## config.mk

```make
export PLATFORM = ihp-sg13g2
export DESIGN_NAME = ghostbus_host_seq
export DESIGN_NICKNAME = d
export VERILOG_FILES = /design/src/rtl/ghostbus_host_seq.sv
export SDC_FILE = /design/constraint.sdc
export NUM_CORES = 1
export LEC_CHECK = 0
export ABC_AREA = 1
export CAP_MARGIN = 20
export CORE_MARGIN = 24
export CORE_UTILIZATION = 38
export CTS_BUF_LIST = sg13g2_buf_4 sg13g2_buf_8
export CTS_CLUSTER_SIZE = 5
export DETAILED_ROUTE_END_ITERATION = 8
export DONT_BUFFER_PORTS = 1
export HOLD_SLACK_MARGIN = 0.05
export PLACE_DENSITY = 0.62
export SLEW_MARGIN = 20
export SYNTH_ARGS = -nofsm -noshare
export SYNTH_HDL_FRONTEND = slang
export SYNTH_SLANG_ARGS = --single-unit
```

## constraint.sdc

```tcl
create_clock -name clk -period 4.2 [get_ports clk]
set_input_delay 0.84 -clock clk [delete_from_list [all_inputs] [get_ports clk]]
set_output_delay 0.84 -clock clk [all_outputs]
set_load 0.005 [all_outputs]
```

## src/rtl/ghostbus_host_seq.sv

```systemverilog
// Host-side ghostbus initiator: valid/ready commands in, one-cycle strobes out.
// Define GHOSTBUS_HOST_BURST_EN to honour cmd_len for multi-beat reads.
module ghostbus_host_seq #(
    parameter int AW     = 24,
    parameter int DW     = 32,
    parameter int LW     = 8,
    parameter int RD_LAT = 2
) (
    input  logic          clk,
    input  logic          rst,
    input  logic          cmd_valid,
    output logic          cmd_ready,
    input  logic          cmd_write,
    input  logic [AW-1:0] cmd_addr,
    input  logic [DW-1:0] cmd_wdata,
    input  logic [LW-1:0] cmd_len,
    output logic          rsp_valid,
    input  logic          rsp_ready,
    output logic [DW-1:0] rsp_rdata,
    output logic          rsp_last,
    output logic          busy,
    output logic [AW-1:0] gb_addr,
    output logic [DW-1:0] gb_wdata,
    output logic          gb_we,
    output logic          gb_re,
    input  logic [DW-1:0] gb_rdata
);

    typedef enum logic [2:0] {
        IDLE,
        WR,
        RD_ISSUE,
        RD_WAIT,
        RSP
    } state_t;

    localparam logic [3:0] LAT = 4'(RD_LAT);

    state_t        state_q, state_d;
    logic [AW-1:0] addr_q, addr_d;
    logic [DW-1:0] wdata_q, wdata_d;
    logic [DW-1:0] rdata_q, rdata_d;
    logic          last_q, last_d;
    logic [3:0]    cnt_q, cnt_d;
    logic          accept;
    logic          beats_left;

`ifdef GHOSTBUS_HOST_BURST_EN
    logic [LW-1:0] rem_q, rem_d;

    assign beats_left = (rem_q != '0);

    always_ff @(posedge clk or posedge rst) begin
        if (rst) begin
            rem_q <= '0;
        end else begin
            rem_q <= rem_d;
        end
    end
`else
    logic unused_len;

    assign unused_len = ^cmd_len;
    assign beats_left = 1'b0;
`endif

    assign accept = cmd_valid && cmd_ready;

    always_ff @(posedge clk or posedge rst) begin
        if (rst) begin
            state_q <= IDLE;
            addr_q  <= '0;
            wdata_q <= '0;
            rdata_q <= '0;
            last_q  <= 1'b0;
            cnt_q   <= '0;
        end else begin
            state_q <= state_d;
            addr_q  <= addr_d;
            wdata_q <= wdata_d;
            rdata_q <= rdata_d;
            last_q  <= last_d;
            cnt_q   <= cnt_d;
        end
    end

    always_comb begin
        state_d = state_q;
        addr_d  = addr_q;
        wdata_d = wdata_q;
        rdata_d = rdata_q;
        last_d  = last_q;
        cnt_d   = cnt_q;
`ifdef GHOSTBUS_HOST_BURST_EN
        rem_d   = rem_q;
`endif
        unique case (state_q)
            IDLE: begin
                if (accept) begin
                    addr_d = cmd_addr;
`ifdef GHOSTBUS_HOST_BURST_EN
                    rem_d  = cmd_write ? '0 : cmd_len;
`endif
                    // gb_wdata only moves on writes so it holds between strobes
                    if (cmd_write) begin
                        wdata_d = cmd_wdata;
                        state_d = WR;
                    end else begin
                        state_d = RD_ISSUE;
                    end
                end
            end
            WR: begin
                state_d = IDLE;
            end
            RD_ISSUE: begin
                cnt_d   = LAT;
                state_d = RD_WAIT;
            end
            RD_WAIT: begin
                if (cnt_q <= 4'd1) begin
                    rdata_d = gb_rdata;
                    last_d  = !beats_left;
                    state_d = RSP;
                end else begin
                    cnt_d = cnt_q - 4'd1;
                end
            end
            RSP: begin
                if (rsp_ready) begin
                    if (beats_left) begin
                        addr_d  = addr_q + AW'(1);
`ifdef GHOSTBUS_HOST_BURST_EN
                        rem_d   = rem_q - LW'(1);
`endif
                        state_d = RD_ISSUE;
                    end else begin
                        state_d = IDLE;
                    end
                end
            end
            default: begin
                state_d = IDLE;
            end
        endcase
    end

    assign cmd_ready = (state_q == IDLE) && !rst;
    assign busy      = (state_q != IDLE);
    assign gb_we     = (state_q == WR);
    assign gb_re     = (state_q == RD_ISSUE);
    assign gb_addr   = addr_q;
    assign gb_wdata  = wdata_q;
    assign rsp_valid = (state_q == RSP);
    assign rsp_rdata = rdata_q;
    assign rsp_last  = last_q;

endmodule

```

==> Word-level counts from Yosys, hierarchy flattened <==
Index checks and enable logic that the tools add are counted.
{ "op_classes": {"n_eq_ne": 8, "reduce_logical": 11, "magnitude_cmp": 1, "add_sub_neg": 1, "muxes": 7} }
{ "ops": {"columns": ["cell", "n"], "rows": [
  ["one-hot mux 3 bit (4 select lines)", 1],
  ["two-way mux 3 bit", 3],
  ["one-hot mux 4 bit (2 select lines)", 1],
  ["equality test 3 x 2 -> 1 bit (second input constant)", 2],
  ["inequality test 2 bit (second input constant)", 3],
  ["AND reduction 2 bit", 3],
  ["AND reduction 3 bit", 2],
  ["<= comparator 4 x 1 -> 1 bit (second input constant)", 1],
  ["two-way mux 4 bit", 1],
  ["subtractor 4 x 1 -> 4 bit (second input constant)", 1],
  ["equality test 3 x 1 -> 1 bit (second input constant)", 1],
  ["equality test 3 bit (second input constant)", 1],
  ["zero test 3 bit", 1],
  ["nonzero test 3 bit", 1],
  ["logical AND 1 bit", 2],
  ["two-way mux 2 bit", 1],
  ["inequality test 2 x 1 -> 1 bit (second input constant)", 1],
  ["nonzero test 2 bit", 1],
  ["zero test 1 bit", 1]
]} }
{ "word_totals": {"input_bits": 101, "elab_cells": 34, "ff_bits": 96, "out_inout_bits": 94} }

==> Longest topological paths before layout <==
Gate-level depths: netlist of the first run.
{ "depth": {"depth_word": 5, "mapped_depth": 8, "ltp_nobuf": 7} }

==> Least setup slack after synthesis of the first run <==
Ideal clock, no wire load.
{ "synth_timing": {"kind": "input to output", "from": "input port rst", "to": "output port cmd_ready", "arrival_ns": 2.589, "path_buffers": 0, "path_stages": 3, "setup_slack_ns": 0.771, "required_time_ns": 3.360, "cell_sequence": "inv_1 nand3_1 inv_1"} }
{ "synth_via": {"elab_chain_len": 2} }
{ "synth_rtl": {"columns": ["element", "line_no", "text"], "rows": [
  ["start, declared", "10", "input logic rst,"],
  ["zero test 1 bit", "148", "assign cmd_ready = (state_q == IDLE) && !rst;"],
  ["logical AND 1 bit", "148", null],
  ["end, declared", "12", "output logic cmd_ready,"]
]} }
Every way passes these cells.

==> Worst setup path in the final report of the first run <==
{ "layout_timing": {"from": "input port rst", "to": "register addr_q[5], in the netlist gb_addr[5]"} }
{ "layout_via": {"elab_chain_len": 4} }
{ "layout_rtl": {"columns": ["element", "line_no", "text"], "rows": [
  ["zero test 1 bit", "148", null],
  ["logical AND 1 bit", "148", null],
  ["logical AND 1 bit", "67", "assign accept = cmd_valid && cmd_ready;"],
  ["AND reduction 2 bit (no source line)", null, null],
  ["end signal, assigned", "79", "addr_q <= addr_d;"],
  ["end, declared", "40", "logic [AW-1:0] addr_q, addr_d;"]
]} }
Every way passes these cells.
A chain may end at the register's enable or synchronous reset.

==> impl_metrics.json, run 1 <==
{
  "status": "finished with violations",
  "violations": "fanout limit",
  "grtUsageTotal_pct": 5.992,
  "synthTopCellsByArea": "dfrbpq_1, nand2_1, mux2_1",
  "final_common_cell": "nand2_1",
  "hold-path-cell-count": 1,
  "cts_buffers": 17,
  "leakagePower_nw": 694.9,
  "hold_viol": 0,
  "fin_worst_skew_ps": 6.947,
  "overflow": 0,
  "reg2reg_to": "gb_addr[5]",
  "first_global_vias": 2646,
  "timing.rr.start": "state_q[0]",
  "post-route-period-util_pct": 50.16,
  "place.gp.congestion": 0.5576,
  "period_minus_slack_ps": 2107,
  "placed_cells": 388,
  "hold_buffers": 0,
  "diodes": 0,
  "nets": 508,
  "antenna_found_initial": 0,
  "synth_cell_type_count": 19,
  "area_delta_synth_final_pct": 6.192,
  "place_hpwl_um": 13000,
  "yosysSeqAreaShare_pct": 65.24,
  "finalWorstSetupSlack_ps": 2093,
  "hp-start": "cnt_q[3]",
  "final_antenna_net_count": 0,
  "grt_pass1_wl_um": 22060,
  "critPathMaxFanout": 8,
  "cts_root_buf": "buf_4",
  "ys_warn_count": 1,
  "tritoncts": "built",
  "clock.fmax_ghz": 0.4747,
  "required_ps": 4400,
  "cts_post_setup_buffers_inserted": 0,
  "worstSetupPathType": "in2reg",
  "stdcell_count": 405,
  "cts.sinks": 96,
  "clkTransAtPathRegs_ps": 30,
  "cts-resized-gates": 0,
  "place_ws_ps": 1663,
  "clk_path_buf_depth": 2,
  "reg2regPathDepth": 9,
  "tightest_slew_ps": 405.2,
  "nWellTaps": 0,
  "powerDensity_nw_per_um2": 387.4,
  "clk_latency_ps": 330,
  "vias": 2516,
  "critPathCaptureType": "flop",
  "die_x_um": 185.7,
  "wirelength_um": 15650,
  "fin_area_um2": 7655,
  "die_h_um": 185.7,
  "dieArea_um2": 34500,
  "synth_top_area_cell": "dfrbpq_1",
  "synthCells": 372,
  "min_to": "cnt_q[3]",
  "viasPerCell": 6.212,
  "io_pins": 195,
  "drt_iter0_markers": 112,
  "synth_top_area_share_pct": 65.24,
  "syn_area_um2": 7209,
  "syn_area_per_cell_um2": 19.38,
  "maxSlewHeadroom_pct": 83.84,
  "arrival_ps": 2310,
  "drive_above_1_share_pct": 4.938,
  "vdd_drop_max_mv": 3.657,
  "r2r_slack_ps": 2420,
  "row_count": 35,
  "syn_nets": 473,
  "nFillCells": 1097,
  "wl_per_cell_um": 38.64,
  "hold_class": "reg2reg",
  "placed_cell_area_um2": 7263,
  "htree_levels": 4,
  "numPortBuffers": 0,
  "grt_start_max_net_pins": 36,
  "drv_fanout": 1,
  "layout_common_cells": "nand2_1, dfrbpq_1, nand3_1, inv_1, buf_1",
  "finish.utilization_pct": 42.15,
  "tns_ps": 0,
  "worstSetupStartpointType": "input pin",
  "maxCapViolations": 0,
  "coreArea_um2": 18160,
  "setup_viol": 0,
  "rsz0062_at_grt": "false",
  "drt_first_pass_iters": 4,
  "yosys_register_bits": 96,
  "drv_slew": 0,
  "drc": 0,
  "start_util_pct": 39.69
}
==> critical path, stage by stage <==
cell     delay, ps
inv_1          130
nand3_1        150
nor2_1         350
buf_1          200
buf_1          180
buf_1          150
buf_1          170
nand2_1         80
o21ai_1         50
==> worst max path at each step <==
stage	depth (start not counted)	slack, ps	to	from
after floorplan	3	770	cmd_ready	rst
after global placement	9	1800	gb_addr[1]	rst
after detailed placement	9	1660	gb_addr[1]	rst
after CTS	9	2010	gb_addr[1]	rst
after global routing	9	1920	gb_addr[1]	rst
final	9	2090	gb_addr[5]	rst
==> registers in the layout (all words and copies together) (netlist names) <==
| name | count |
|---|---|
| state_q | 3 |
| rsp_rdata | 32 |
| gb_addr | 24 |
| rsp_last | 1 |
| gb_wdata | 32 |
| cnt_q | 4 |
==> cells in the mapped netlist <==
cell type	n
nand2_1	99
dfrbpq_1	96
nand3_1	38
inv_1	36
mux2_1	32
o21ai_1	28
buf_2	10
buf_4	6
nor2_1	6
a21oi_1	4
buf_1	4
nand2b_1	3
nor3_1	3
nor2b_1	2
and2_1	1
inv_2	1
nand2_2	1
nor2_2	1
xor2_1	1
==> layer usage <==
layer	global-route usage, %	share of wire [%]	vias up	wire length (um)
Metal4	0	0.22	0	34
Metal2	14.73	54	1163	8511
Metal3	9.775	45	14	7102
Metal1	-	-	1339	-
Metal5	0	0	-	0
==> area by class of cell <==
| cell class | instances | area [um2] | share of cell area, % |
|---|---|---|---|
| clock buffer | 17 | 391.9 | 5.120 |
| inverter | 37 | 203.2 | 2.655 |
| multi-input combinational | 219 | 2096 | 27.38 |
| sequential | 96 | 4703 | 61.44 |
| timing repair buffer | 36 | 261.3 | 3.413 |
==> stage by stage <==
| step | power (mW) | hold WS [ps] |
|---|---|---|
| 5_1_grt | 3.126 | 297.1 |
| 6_report | 2.966 | 284.9 |
| 2_1_floorplan | 2.306 | 256.1 |
| 3_5_place_dp | 2.500 | 275.3 |
| 4_1_cts | 3.015 | 285.8 |
| 3_3_place_gp | 2.478 | 269.6 |
==> where the power goes <==
| group | internal (mW) | switching (mW) | total (mW) |
|---|---|---|---|
| registers | 1.83 | 0.243 | 2.07 |
| clock network | 0.287 | 0.221 | 0.509 |
| logic | 0.197 | 0.186 | 0.383 |
| total | 2.31 | 0.650 | 2.97 |
==> logic make-up (layout without fill, tap and decap cells) <==
| kind of cell | Yosys count | count (layout) | synth area share (%) |
|---|---|---|---|
| AOI/OAI and AO/OA | 32 | 32 | 4.027 |
| xor gates and xnor gates | 1 | 1 | 0.2014 |
| buffers and inverters | 57 | 90 | 5.688 |
| DFF | 96 | 96 | 65.24 |
| muxes | 32 | 32 | 8.054 |
| and+or+nand+nor | 154 | 154 | 16.79 |
Power figures use the tool's default switching activity.
==> run 2, diff against run 1 <==
--- a/config.mk
+++ b/config.mk
@@ -14,7 +14,7 @@
 export DETAILED_ROUTE_END_ITERATION = 8
 export DONT_BUFFER_PORTS = 1
 export HOLD_SLACK_MARGIN = 0.05
-export PLACE_DENSITY = 0.62
+export PLACE_DENSITY = 0.64
 export SLEW_MARGIN = 20
 export SYNTH_ARGS = -nofsm -noshare
 export SYNTH_HDL_FRONTEND = slang
==> constraint.sdc (replaced) <==
create_clock -name clk -period 1.85 [get_ports clk]
set_input_delay 0.37 -clock clk [delete_from_list [all_inputs] [get_ports clk]]
set_output_delay 0.37 -clock clk [all_outputs]
set_load 0.005 [all_outputs]
==> run 2 against run 1 <==
Compared with the run above: the run still ends with fanout limit unresolved; critical path depth did not move; routed wire length rose by 0.50%; total power rose by 130%; critical path type is now reg2reg; largest power group unchanged.
==> impl_metrics.json, run 2 (same netlist as run 1, synthesis figures left out) <==
{
  "vias": 2615,
  "nFillCells": 1085,
  "cts.sinks": 96,
  "maxSlewHeadroom_pct": 90.75,
  "grt_pass1_wl_um": 22080,
  "cts-resized-gates": 0,
  "grtUsageTotal_pct": 6.003,
  "place.gp.congestion": 0.5554,
  "arrival_ps": 1540,
  "final_antenna_net_count": 0,
  "area_delta_synth_final_pct": 6.821,
  "overflow": 0,
  "violations": "fanout limit",
  "wl_metal4_um": 206,
  "place_hpwl_um": 13050,
  "finalWorstSetupSlack_ps": 511.8,
  "antenna_found_initial": 0,
  "hold_viol": 0,
  "final_common_cell": "nand2_1",
  "drc": 0,
  "row_count": 35,
  "htree_levels": 4,
  "drv_slew": 0,
  "wl_metal2_um": 8144,
  "finish.utilization_pct": 42.40,
  "leakagePower_nw": 694.0,
  "worstSetupStartpointType": "flop",
  "critPathCapture": "gb_addr[14]",
  "critPathMaxStageDelay_ps": 230,
  "layout_common_cells": "nand2_1, dfrbpq_1, nand3_1, inv_1, buf_1",
  "hold_class": "in2reg",
  "post-route-period-util_pct": 72.34,
  "drv_fanout": 1,
  "drt_first_pass_iters": 4,
  "clk_latency_ps": 330,
  "wl_per_cell_um": 38.45,
  "cts_buffers": 17,
  "io_pins": 195,
  "nWellTaps": 0,
  "timing.rr.start": "state_q[0]",
  "clk_path_buf_depth": 2,
  "drive_above_1_share_pct": 6.601,
  "viasPerCell": 6.394,
  "fin_worst_skew_ps": 3.826,
  "path_cells": "nor2_2 -> nand3_1 -> nor2_1 -> buf_2 -> buf_1 -> buf_2 -> buf_1 -> nand2_1 -> o21ai_1",
  "first_global_vias": 2745,
  "vdd_drop_max_mv": 5.463,
  "place_ws_ps": 405.1,
  "slowest_stage": "dfrbpq_1",
  "wl_metal3_um": 7376,
  "period_minus_slack_ps": 1338,
  "powerDensity_nw_per_um2": 875.3,
  "tns_ps": 0,
  "die_h_um": 185.7,
  "reg2reg_to": "gb_addr[14]",
  "r2r_slack_ps": 510,
  "numPortBuffers": 0,
  "required_ps": 2050,
  "maxCapViolations": 0,
  "dieArea_um2": 34500,
  "clkTransAtPathRegs_ps": 40,
  "cts_post_setup_buffers_inserted": 0,
  "placed_cell_area_um2": 7308,
  "fin_area_um2": 7700,
  "clock.fmax_ghz": 0.7473,
  "cts_root_buf": "buf_4",
  "highest_layer": "Metal4",
  "die_x_um": 185.7,
  "setup_viol": 0,
  "coreArea_um2": 18160,
  "tightest_slew_ps": 231.9,
  "grt_start_max_net_pins": 36,
  "reg2regPathDepth": 9,
  "critPathMaxFanout": 7,
  "start_util_pct": 39.69,
  "tritoncts": "built",
  "nets": 512,
  "startpoint": "state_q[0]",
  "rsz0062_at_grt": "false",
  "status": "finished with violations",
  "drt_iter0_markers": 85,
  "worstSetupPathType": "reg2reg",
  "critPathCaptureType": "flop",
  "diodes": 0,
  "power.total_mw": 6.740,
  "hold_buffers": 0,
  "wirelength_um": 15730
}
==> run 2: worst min path at each step <==
stage,startpoint,endpoint,slack (ps),cells past startpoint
after global routing,cmd_addr[2],gb_addr[2],100,2
after global placement,cnt_q[3],cnt_q[3],270,1
final,cmd_addr[19],gb_addr[19],130,2
after CTS,cmd_addr[22],gb_addr[22],120,2
after floorplan,cnt_q[3],cnt_q[3],260,1
after detailed placement,cnt_q[3],cnt_q[3],280,1
==> run 2: final cells by class <==
type | count | area [um2] | share of cell area, %
sequential | 96 | 4703 | 61.07
multi-input combinational | 219 | 2096 | 27.21
clock buffer | 17 | 391.9 | 5.090
timing repair buffer | 40 | 301.2 | 3.911
inverter | 37 | 208.7 | 2.710
==> run 2: critical path: cells and delay by family (launching register included) <==
kind | cells | cell delay [ps]
compound gates | 1 | 40
buf+inv | 4 | 560
flops | 1 | 230
simple gates | 4 | 370
==> run 2: metal layers <==
layer,global-route usage [%],vias to the layer above
Metal1,-,1350
Metal3,10.01,28
Metal4,0,0
Metal2,14.48,1237
Metal5,0,-
==> run 2: per-stage QoR <==
step	hold WS, ps	cells
after global placement	267.6	392
final	133.2	409
after CTS	121.4	409
after global routing	101.4	409
after detailed placement	279.6	392
after floorplan	256.1	372
==> run 2: power by group <==
| part | switching, mW | internal (mW) |
|---|---|---|
| Combinational | 0.429 | 0.456 |
| Sequential | 0.543 | 4.16 |
| Clock | 0.504 | 0.652 |
==> run 3, diff against run 2 <==
==> constraint.sdc (replaced) <==
create_clock -name clk -period 1.2 [get_ports clk]
set_input_delay 0.24 -clock clk [delete_from_list [all_inputs] [get_ports clk]]
set_output_delay 0.24 -clock clk [all_outputs]
set_load 0.005 [all_outputs]
==> run 3 against run 2 <==
Compared with the run above: the flow still finishes with violations (fanout limit); register-to-register slack worse by 420 ps; maximum frequency is 21% higher; core utilization is 9.5 points higher; critical path depth is 1 lower; combinational power is 90% higher; first-iteration DRC count is 33% higher; sequential share of layout area is 11 points lower; clock skew is 0.73 ps lower; non-clock buffer count is 100 higher; sequential power is 55% higher; cell count is 24% higher; critical path type unchanged; largest cell class unchanged; highest routed layer unchanged.
==> impl_metrics.json, run 3 (same netlist as run 1, synthesis figures left out) <==
{
  "status": "finished with violations",
  "violations": "fanout limit",
  "setup_viol": 0,
  "arrival_ps": 1320,
  "fin_area_um2": 9426,
  "maxCapViolations": 0,
  "drv_fanout": 1,
  "first_global_vias": 3159,
  "io_pins": 195,
  "place_ws_ps": 12.02,
  "finish.utilization_pct": 51.90,
  "clkTransAtPathRegs_ps": 40,
  "stdcell_count": 509,
  "clk_path_buf_depth": 2,
  "critPathMaxFanout": 8,
  "cts_buffers": 17,
  "powerDensity_nw_per_um2": 1138,
  "wirelength_um": 17810,
  "leakagePower_nw": 629.0,
  "fin_worst_skew_ps": 3.097,
  "dieArea_um2": 34500,
  "rsz0062_at_grt": "true",
  "clock.fmax_ghz": 0.9039,
  "tightest_slew_ps": 238.7,
  "worstSetupPathType": "reg2reg",
  "grt_start_max_net_pins": 24,
  "nets": 612,
  "numPortBuffers": 0,
  "grtUsageTotal_pct": 6.776,
  "required_ps": 1410,
  "layout_common_cells": "nand2_1, dfrbpq_1, dlygate4sd3_1, nand3_1, inv_1",
  "placed_cells": 394,
  "grt_pass1_wl_um": 25180,
  "cp_common_cell": "buf_4",
  "viasPerCell": 5.908,
  "hold_viol": 0,
  "place.gp.congestion": 0.5408,
  "nFillCells": 945,
  "tns_ps": 0,
  "critPathCaptureType": "flop",
  "path_cells": "inv_2 -> nand2_2 -> nor2_1 -> nand2_1 -> buf_4 -> buf_2 -> buf_4 -> mux2_1",
  "cts.sinks": 96,
  "finalWorstSetupSlack_ps": 93.73,
  "tritoncts": "built",
  "vias": 3007,
  "htree_levels": 4,
  "wl_per_cell_um": 34.98,
  "slowest_stage": "dfrbpq_1",
  "vdd_drop_max_mv": 11.21,
  "die_h_um": 185.7,
  "drv_slew": 0,
  "worstSetupStartpointType": "flop",
  "start_util_pct": 39.69,
  "drc": 0,
  "critPathMaxStageDelay_ps": 200,
  "whs_ps": 100.8,
  "clk_latency_ps": 330,
  "hold_class": "in2reg",
  "cts_root_buf": "buf_4",
  "row_count": 35,
  "coreArea_um2": 18160,
  "maxSlewHeadroom_pct": 90.48,
  "crit_family": "buffers and inverters",
  "period_minus_slack_ps": 1106,
  "antenna_found_initial": 0,
  "post-route-period-util_pct": 92.19,
  "die_x_um": 185.7,
  "diodes": 0,
  "place_hpwl_um": 12990,
  "area_delta_synth_final_pct": 30.76,
  "drive_above_1_share_pct": 8.841,
  "overflow": 0,
  "placed_cell_area_um2": 7406,
  "drt_iter0_markers": 113,
  "cp_num_buf_inv": 4,
  "final_common_cell": "nand2_1",
  "nWellTaps": 0,
  "drt_first_pass_iters": 4,
  "power.total_mw": 10.72,
  "final_antenna_net_count": 0
}
run 3: layout make-up:
type / count / area [um2] / area share [%]
multi-input combinational: 219 / 2114 / 22.43
inverter: 37 / 215.9 / 2.291
clock buffer: 17 / 391.9 / 4.158
sequential: 96 / 4705 / 49.91
timing repair buffer: 140 / 1999 / 21.21
run 3: per-layer routing:
metal   wire, um  up-vias  track usage [%]  share of wire, %
Metal5         0        -                0                 0
Metal4       238        0                0               1.3
Metal3      7635       39            10.55                43
Metal2      9934     1423            17.31                56
Metal1         -     1545                -                 -
run 3: tightest hold or removal path, stage by stage:
cell	delay, ps
nand3_1	30
nand2_1	40
nand3_1	40
nand2_1	40
run 3: final timing paths:
kind | start | end | slack (ps) | depth (start not counted)
setup / recovery | state_q[2] | rsp_rdata[10] | 90 | 8
hold / removal | cmd_write | state_q[0] | 100 | 4
setup reg to reg | state_q[2] | rsp_rdata[10] | 90 | 8
hold reg to reg | cnt_q[3] | cnt_q[3] | 290 | 1
max in group asynchronous | rst | gb_addr[17] | 620 | 3
min in group asynchronous | rst | rsp_rdata[23] | 230 | 2
run 3: timing repair:
item | 4_1_cts | 5_1_grt
pin swaps | 0 | 0
endpoints found under the hold margin | 89 | 0
cloned | 0 | 0
setup buffers | 0 | 2
resized for setup | 1 | 11
hold buffers | 92 | 0
endpoints found under the setup margin | 3 | 42
run 3: power by group:
part	switching (mW)	internal (mW)	total [mW]
sequential	0.861	6.41	7.27
clock	0.765	1.00	1.77
combinational	0.741	0.941	1.68
total	2.37	8.36	10.7
